`config.mk`:
```
export PLATFORM = ihp-sg13g2
export DESIGN_NAME = adc_bcd_conv
export DESIGN_NICKNAME = d
export VERILOG_FILES = /design/src/rtl/adc_bcd_conv.sv
export SDC_FILE = /design/constraint.sdc
export NUM_CORES = 1
export LEC_CHECK = 0
export ABC_AREA = 0
export BUFFER_PORTS_ARGS = -buffer_cell sg13g2_buf_2
export CAP_MARGIN = 20
export CORE_MARGIN = 22
export CORE_UTILIZATION = 55
export DETAILED_ROUTE_END_ITERATION = 8
export HOLD_SLACK_MARGIN = 0.03
export PLACE_DENSITY = 0.85
export SLEW_MARGIN = 20
export SYNTH_ARGS = -nofsm -noshare
export SYNTH_HDL_FRONTEND = slang
export SYNTH_SLANG_ARGS = --single-unit
```
`constraint.sdc`:
```
create_clock -name clk -period 3.2 [get_ports clk]
set_clock_uncertainty 0.2 [all_clocks]
set_input_delay 0.48 -clock clk [delete_from_list [all_inputs] [get_ports clk]]
set_output_delay 0.48 -clock clk [all_outputs]
set_load 0.02 [all_outputs]
```
`src/rtl/adc_bcd_conv.sv`:
```
// ============================================================================
// Module   : adc_bcd_conv
// Purpose  : Averages 2^AVG_LOG2 ADC samples, then converts the average to
//            four BCD digits with a sequential double-dabble.
// Revision : 1.0 - initial release
// ============================================================================
`default_nettype none

module adc_bcd_conv #(
    parameter int DATA_W   = 12,
    parameter int AVG_LOG2 = 2
) (
    input  logic              clk,
    input  logic              rst_n,
    input  logic [DATA_W-1:0] data_in,
    input  logic              data_valid,
    output logic [3:0]        ones,
    output logic [3:0]        tens,
    output logic [3:0]        hundreds,
    output logic [3:0]        thousands,
    output logic              bcd_valid,
    output logic              busy,
    output logic              overrun
);

    localparam int ACC_W = DATA_W + AVG_LOG2;
    localparam int CNT_W = (AVG_LOG2 > 0) ? AVG_LOG2 : 1;
    localparam int SR_W  = 16 + DATA_W;
    localparam int IT_W  = 4;
    localparam logic [IT_W-1:0] C_LAST_IT = IT_W'(DATA_W - 1);

    typedef enum logic [1:0] {
        ST_ACCUM = 2'd0,
        ST_CONV  = 2'd1,
        ST_DONE  = 2'd2
    } state_t;

    state_t r_state;
    state_t w_next;

    logic [ACC_W-1:0]  r_acc;
    logic [CNT_W-1:0]  r_cnt;
    logic [IT_W-1:0]   r_iter;
    logic [SR_W-1:0]   r_sr;
    logic [3:0]        r_ones;
    logic [3:0]        r_tens;
    logic [3:0]        r_hundreds;
    logic [3:0]        r_thousands;
    logic              r_bcd_valid;
    logic              r_busy;
    logic              r_overrun;

    logic              w_accept;
    logic              w_last_sample;
    logic              w_last_iter;
    logic [ACC_W-1:0]  w_sum;
    logic [DATA_W-1:0] w_avg;
    logic [SR_W-1:0]   w_adj;

    assign w_accept    = data_valid && !r_busy;
    assign w_sum       = r_acc + ACC_W'(data_in);
    assign w_avg       = DATA_W'(w_sum >> AVG_LOG2);
    assign w_last_iter = (r_iter == C_LAST_IT);

    generate
        if (AVG_LOG2 == 0) begin : g_no_avg
            assign w_last_sample = 1'b1;
        end else begin : g_avg
            assign w_last_sample = (r_cnt == {CNT_W{1'b1}});
        end
    endgenerate

    // Double-dabble correction: BCD nibbles sit above the binary field.
    generate
        for (genvar i = 0; i < 4; i++) begin : g_adj
            logic [3:0] w_nib;
            assign w_nib = r_sr[DATA_W + 4*i +: 4];
            assign w_adj[DATA_W + 4*i +: 4] = (w_nib >= 4'd5) ? (w_nib + 4'd3) : w_nib;
        end
    endgenerate
    assign w_adj[DATA_W-1:0] = r_sr[DATA_W-1:0];

    always_ff @(posedge clk or negedge rst_n) begin
        if (!rst_n) begin
            r_state <= ST_ACCUM;
        end else begin
            r_state <= w_next;
        end
    end

    always_comb begin
        w_next = r_state;
        case (r_state)
            ST_ACCUM: if (w_accept && w_last_sample) w_next = ST_CONV;
            ST_CONV:  if (w_last_iter)               w_next = ST_DONE;
            ST_DONE:                                 w_next = ST_ACCUM;
            default:                                 w_next = ST_ACCUM;
        endcase
    end

    always_ff @(posedge clk or negedge rst_n) begin
        if (!rst_n) begin
            r_acc       <= '0;
            r_cnt       <= '0;
            r_iter      <= '0;
            r_sr        <= '0;
            r_ones      <= '0;
            r_tens      <= '0;
            r_hundreds  <= '0;
            r_thousands <= '0;
            r_bcd_valid <= 1'b0;
            r_busy      <= 1'b0;
            r_overrun   <= 1'b0;
        end else begin
            r_bcd_valid <= 1'b0;
            if (data_valid && r_busy) begin
                r_overrun <= 1'b1;
            end
            case (r_state)
                ST_ACCUM: begin
                    if (w_accept) begin
                        if (w_last_sample) begin
                            r_sr   <= {16'd0, w_avg};
                            r_acc  <= '0;
                            r_cnt  <= '0;
                            r_iter <= '0;
                            r_busy <= 1'b1;
                        end else begin
                            r_acc <= w_sum;
                            r_cnt <= r_cnt + CNT_W'(1);
                        end
                    end
                end
                ST_CONV: begin
                    r_sr   <= w_adj << 1;
                    r_iter <= r_iter + IT_W'(1);
                end
                ST_DONE: begin
                    r_ones      <= r_sr[DATA_W      +: 4];
                    r_tens      <= r_sr[DATA_W + 4  +: 4];
                    r_hundreds  <= r_sr[DATA_W + 8  +: 4];
                    r_thousands <= r_sr[DATA_W + 12 +: 4];
                    r_bcd_valid <= 1'b1;
                    r_busy      <= 1'b0;
                end
                default: ;
            endcase
        end
    end

    assign ones      = r_ones;
    assign tens      = r_tens;
    assign hundreds  = r_hundreds;
    assign thousands = r_thousands;
    assign bcd_valid = r_bcd_valid;
    assign busy      = r_busy;
    assign overrun   = r_overrun;

endmodule

`default_nettype wire

```
==> results by group, run 1 <==
Detailed routing
  – Initial detailed-routing violation count: approximately 250
  – Post-DRT Antenna Nets: 0
  – Final WL: 13400 um
  – Vias: around 3.8k
  – WL per Instance: approximately 24 um
  – Drc violations: 0
  – DR pass1 iterations: 4
  – Avg Vias per Cell: approximately 6.7

STA
  – Max-fanout violation count: 1
  – Setup TNS: 0 ns
  – Period utilization: 0.586
  – Final worst path period need: between 1.5 and 2 ns
  – Pin slew with the least headroom to its limit: between 0.3 and 0.4 ns
  – Peak Freq: ~530 MHz
  – # setup viols final: 0
  – Slew Limit Fails: 0
  – Slew headroom: 0.855
  – Hold Vio Cnt, Final: 0
  – Unrepaired setup endpoints after global routing: no

Synth
  – Synth top area share: 0.435
  – Mapped Cells: between 500 and 600
  – Seq/Total Area, Yosys: 0.435
  – YS warnings: 1
  – Mapped cell area: about 7800 um2
  – Avg Cell Area, Syn: about 15 um2
  – Synth Net Count: 528
  – Synth Register Bits: 69
  – Largest cells by area after synthesis: dfrbpq_1 (43%), o21ai_1 (7.6%), nand2_1 (4.4%)
  – Yosys top cell by area: dfrbpq_1
  – Synth cell count leaders: dfrbpq_1 (69), o21ai_1 (65), nand2_1 (47), nor2_1 (38), buf_1 (31)
  – Top FF cell, synth: dfrbpq_1
  – Most frequent cell after synthesis: dfrbpq_1
  – Synth cell types: 35

Global routing
  – Gr usage total: 0.0692
  – Initial antenna violation count: 0
  – GRT Max-Usage Layer: Metal2
  – Metal3 Usage GRT: 0.105
  – Grt Metal2 use: 0.180
  – Largest net degree at the start of global routing: 17
  – Grt total ovfl: 0
  – First-pass GRT wire length: 21600 um
  – Vias in the first global route: between 3k and 4k
  – GRT Metal4 Usage: 0.000347

Place
  – Placer Congestion: about 0.47
  – Post-DP HPWL: between 10000 and 15000 um
  – # port buffers: 33

Hold path
  – Hold Crit Class: reg -> reg
  – Endpoint, Worst Hold: hundreds[2]$_DFFE_PN0P_
  – Hold Path Stages: 2
  – Hold Path Origin: hundreds[2]$_DFFE_PN0P_

Clock tree
  – Hold_buf cts: 0
  – CTS max path bufs: 2
  – CTS buffer count: 17
  – Clock-pin slew on the worst setup and hold paths: ~0.030 ns
  – Worst-skew pair later-pin latency: 0.33 ns
  – Post-CTS sizing: 0
  – CTS tree: done
  – H-tree levels: 4
  – Post-CTS setup buffer count: 0
  – Clock Sinks: 69
  – CTS Root Cell: buf_4

Floorplan
  – Starting Density: 0.560
  – Die ar.: approximately 27000 um2
  – Chip height: 163 um
  – Site row count: 31
  – IO Pins: 34
  – # Taps: 0
  – CORE AREA: approximately 14000 um2
  – DIE WIDTH: 163 um

Worst setup path
  – Critical R2R Capture: r_sr[5]$_DFFE_PN0P_
  – Worst endpoint required time: 3.19 ns
  – Worst EP arrival: around 1.9 ns
  – Setup crit start kind: input pin
  – Worst setup path class: in -> reg
  – R2R cell count: 8
  – Crit path max fanout: 8
  – Crit. End Element: flip-flop
  – Worst r2r src: r_acc[3]$_DFFE_PN0P_
  – Flop2flop setup slack: ~1.3 ns

Power
  – Logic pwr share: 0.320
  – Total power: 3.64 mW
  – Net switching power: around 1.1 mW
  – Leak: just under 400 nW
  – Internal power: 2.50 mW
  – Sequential power share: 0.509
  – Maximum VDD drop: between 4 and 5 mV
  – Switching Fraction: 0.312
  – Total power divided by cell area: roughly 440 nW/um2
  – Clk pwr share: 0.171

Status
  – Failing checks: max-fanout violations
  – Status: finished with violations

Final layout
  – Nets: approximately 580
  – Layout area overhead: 7.35%
  – N_diodes: 0
  – Layout cell share with drive strength beyond 1: 0.0982

Flow run
  – Max-Cap Viols: 0
## worst max path at each step
stage | start | endpoint | slack, ns | cells after the start
floorplan | data_in[2] | r_sr[8]$_DFFE_PN0P_ | 1.32 | 9
global placement | data_in[2] | r_acc[8]$_DFFE_PN0P_ | 1.09 | 9
detailed placement | data_in[2] | r_sr[5]$_DFFE_PN0P_ | 1.02 | 9
CTS | data_in[2] | r_sr[5]$_DFFE_PN0P_ | 1.35 | 9
global route | r_acc[2]$_DFFE_PN0P_ | r_sr[5]$_DFFE_PN0P_ | 1.23 | 9
finish | data_in[2] | r_sr[5]$_DFFE_PN0P_ | 1.33 | 9
## power by group through the flow
stage / Sequential [mW] / Clock, mW / Combinational (mW)
after global placement: 1.85 / 0 / 1.10
after CTS: 1.85 / 0.631 / 1.16
after global routing: 1.89 / 0.664 / 1.29
final: 1.85 / 0.623 / 1.16
after floorplan: 1.82 / 0 / 0.934
after detailed placement: 1.86 / 0 / 1.15
## worst max-delay path: stages
cell and delay, ns:
buf_2 0.09, a21o_1 0.14, and2_1 0.09, a221oi_1 0.33, buf_1 0.24, or3_1 0.14
o21ai_1 0.09, or2_1 0.13, a221oi_1 0.13
## layer usage
metal | vias to the layer above | wire (um)
Metal2 | 1725 | 7180
Metal3 | 142 | 5700
Metal5 | - | 0
Metal1 | 1945 | -
Metal4 | 0 | 537
## registers in the layout, summed over array words and instances, names as in the netlist, 2 cells and up
| name | cells |
|---|---|
| hundreds | 4 |
| ones | 4 |
| r_acc | 14 |
| r_cnt | 2 |
| r_iter | 4 |
| r_sr | 28 |
| r_state | 2 |
| tens | 4 |
| thousands | 4 |
## per-stage QoR
stage | cell area (um2) | setup WS, ns | cells | hold slack, ns | util
finish | 8350 | 1.33 | 570 | 0.0841 | 0.601
global route | 8350 | 1.23 | 570 | 0.101 | 0.601
CTS | 8350 | 1.35 | 570 | 0.0842 | 0.601
detailed placement | 7900 | 1.02 | 542 | 0.0751 | 0.568
global placement | 7900 | 1.09 | 542 | 0.0711 | 0.568
floorplan | 7780 | 1.32 | 513 | 0.0618 | -
## layout by cell type, fill, tap and decap left out, types with 13 or more instances in the layout
| cell | instances |
|---|---|
| a21o_1 | 16 |
| a21oi_1 | 23 |
| nand3_1 | 22 |
| nor3_1 | 22 |
| nand2b_1 | 17 |
| nand2_1 | 47 |
| inv_1 | 33 |
| buf_8 | 16 |
| a22oi_1 | 24 |
| buf_1 | 43 |
| dfrbpq_1 | 69 |
| mux2_1 | 16 |
| nor2_1 | 38 |
| buf_2 | 33 |
| xor2_1 | 13 |
| o21ai_1 | 65 |
## kinds of logic (layout without fill, tap and decap cells)
family	after synthesis	in the layout	synth area share
xor+xnor	22	22	0.0411
mux	16	16	0.0373
simple gates	200	200	0.229
compound gates	137	137	0.179
flops	69	69	0.435
buf+inv	69	126	0.0786
## cell type report
cell class,instances,area (um2)
Multi-Input combinational cell,375,3780
Fill cell,730,5540
Clock buffer,17,392
Clock inverter,11,59.9
Inverter,22,120
Sequential cell,69,3380
Timing Repair Buffer,76,611
(Power assumes the default switching activity.)
==> inputs of run 2 (changes only) <==
PLACE_DENSITY = 0.89   (was 0.85)
clock period = 1.7 ns   (was 3.2 ns; I/O delays follow)
==> run 2 against run 1 <==
Effect of this change:
- the run still ends with max-fanout violations unresolved
- global-route usage increased by 0.64 points
- first-iteration DRC count rose by 28%
- worst hold slack worse by 0.032 ns
- cell count grew 6.1%
- critical path depth stayed put
- die area unchanged
- routed wire length increased by 10%
- clock power up 91%
- count of clock-buffer cells in the layout is the same
- largest cell class unchanged
- largest power group unchanged
==> results by group, run 2 (same netlist as run 1, synthesis figures left out) <==
Place
  – Placer Congestion: ~0.48
  – Cell Count Post-Placement: 568
  – # port buffers: 33
  – Post-DP HPWL: approximately 11000 um
  – Post-DP Area: about 8200 um2

Flow run
  – Max-Cap Viols: 0

Final layout
  – Max FFs per register: 28
  – Post-route cell area: between 8000 and 9000 um2
  – Utilization after layout: 0.632
  – Finished Layout Cells: ~610
  – Commonest non-fill, non-tap cell in the layout: o21ai_1
  – Layout cell share with drive strength beyond 1: 0.134
  – N_diodes: 0
  – Top reg by flops: r_sr
  – Commonest cells after routing, fill and taps aside: o21ai_1 (65), dfrbpq_1 (62), buf_1 (61)
  – Top Registers: r_sr: 28 flops, r_acc: 14 flops
  – Layout area overhead: 12.9%
  – Nets: about 610

Floorplan
  – Starting Density: 0.560
  – DIE WIDTH: 163 um
  – # Taps: 0
  – CORE AREA: 13900 um2
  – Die ar.: 26500 um2
  – Site row count: 31
  – Chip height: between 150 and 200 um
  – IO Pins: 34

Worst setup path
  – Crit. End Element: flip-flop
  – Crit path max fanout: 7
  – Worst setup path class: reg -> reg
  – Crit path cell chain: a21o_1 -> and2_1 -> a221oi_1 -> buf_8 -> buf_16 -> or3_1 -> o21ai_1 -> a221oi_1 -> a221oi_1
  – Crit-path max cell delay: about 0.21 ns
  – Critical-path top delay cell: dfrbpq_2
  – Setup crit start kind: flip-flop
  – Worst endpoint required time: between 1.5 and 2 ns
  – Flop2flop setup slack: 0.03 ns
  – CP most frequent cell: a221oi_1
  – Worst EP arrival: ~1.7 ns

Clock tree
  – CTS buffer count: 17
  – CTS max path bufs: 2
  – H-tree levels: 4
  – Worst-skew pair later-pin latency: 0.33 ns
  – Clock-pin slew on the worst setup and hold paths: roughly 0.030 ns
  – CTS Root Cell: buf_4
  – Clock Sinks: roughly 70
  – CTS tree: done

Detailed routing
  – Post-DRT Antenna Nets: 0
  – Initial detailed-routing violation count: between 300 and 400
  – Avg Vias per Cell: between 6 and 7
  – DR pass1 iterations: 4
  – WL per Instance: 24.4 um
  – Drc violations: 0
  – Vias: 4103
  – Metal3 wire length: just over 6000 um
  – DR WL Metal4: ~950 um
  – Metal2 Routed Length: roughly 7700 um
  – Final WL: 14800 um

Global routing
  – Initial antenna violation count: 0
  – Grt total ovfl: 0
  – First-pass GRT wire length: approximately 24000 um
  – Vias in the first global route: between 3k and 4k
  – GRT Max-Usage Layer: Metal2
  – Metal3 Usage GRT: 0.110
  – Gr usage total: 0.0755
  – GRT Metal4 Usage: 0.00433
  – Grt Metal2 use: 0.199
  – Largest net degree at the start of global routing: 17

STA
  – Max-fanout violation count: 1
  – # setup viols final: 0
  – Setup TNS: 0 ns
  – Slew Limit Fails: 0
  – Period utilization: 0.984
  – Peak Freq: roughly 600 MHz
  – Final worst path period need: approximately 1.7 ns
  – Unrepaired setup endpoints after global routing: yes
  – Hold Vio Cnt, Final: 0
  – Slew headroom: 0.888
  – Pin slew with the least headroom to its limit: 0.281 ns

Power
  – Total power divided by cell area: approximately 820 nW/um2
  – Leak: 377 nW
  – Maximum VDD drop: around 12 mV

Status
  – Status: finished with violations
  – Failing checks: max-fanout violations

Hold path
  – Hold Crit Class: in -> reg
[run 2: changes by cell type in the layout (fill, tap and decap cells not counted)]
cell           delta
buf_1            +18
buf_2             +7
dfrbpq_1          -7
dfrbpq_2          +7
a21oi_1           -3
a21oi_2           +3
buf_4             +3
buf_8             +3
dlygate4sd3_1     +3
and4_1            -1
and4_2            +1
buf_16            +1
[run 2: worst max-delay path, delay by kind of cell, from the launching register on]
family	cells	cell delay [ns]
compound gates	5	0.68
simple gates	2	0.23
flops	1	0.21
buf+inv	2	0.19
[run 2: metrics by stage]
stage	setup WS [ns]	hold WS, ns	total power [mW]
after floorplan	0.0461	0.0618	5.18
after global placement	0.0167	0.0711	5.68
after detailed placement	-0.0406	0.0745	5.84
after CTS	0.00146	0.0345	7.08
after global routing	-0.0432	0.0719	7.54
final	0.0272	0.0518	7.17
[run 2: area by class of cell]
type / instances / area [um2]
fill: 684 / 5110
sequential: 69 / 3390
clock buffer: 17 / 392
clock inverter: 11 / 59.9
timing repair buffer: 111 / 1010
inverter: 22 / 120
multi-input combinational: 375 / 3800
[run 2: worst paths after layout]
| path | startpoint | endpoint | depth (start not counted) |
|---|---|---|---|
| min in group asynchronous | rst_n | r_acc[4]$_DFFE_PN0P_ | 2 |
| hold reg to reg | overrun$_DFFE_PN0P_ | overrun$_DFFE_PN0P_ | 1 |
| max in group asynchronous | rst_n | r_sr[10]$_DFFE_PN0P_ | 4 |
| setup reg to reg | r_acc[2]$_DFFE_PN0P_ | r_sr[5]$_DFFE_PN0P_ | 9 |
| setup / recovery | r_acc[2]$_DFFE_PN0P_ | r_sr[5]$_DFFE_PN0P_ | 9 |
| hold / removal | data_in[0] | r_acc[0]$_DFFE_PN0P_ | 5 |
[run 2: power by group]
group	switching, mW	internal [mW]	total [mW]
logic	1.41	1.05	2.46
registers	0.405	3.11	3.52
clock network	0.467	0.727	1.19
[run 2: timing repair]
| item | in CTS | in global routing |
|---|---|---|
| hold buffers | 3 | 0 |
| endpoints found under the hold margin | 6 | 0 |
| setup buffers | 0 | 6 |
| setup endpoints to repair | 0 | 15 |
| gates resized for setup | 0 | 15 |
[run 2: per-layer routing]
| metal | vias up | part of all wire |
|---|---|---|
| Metal1 | 2017 | - |
| Metal2 | 1917 | 0.52 |
| Metal3 | 167 | 0.41 |
| Metal4 | 2 | 0.065 |
| Metal5 | - | 0.0014 |
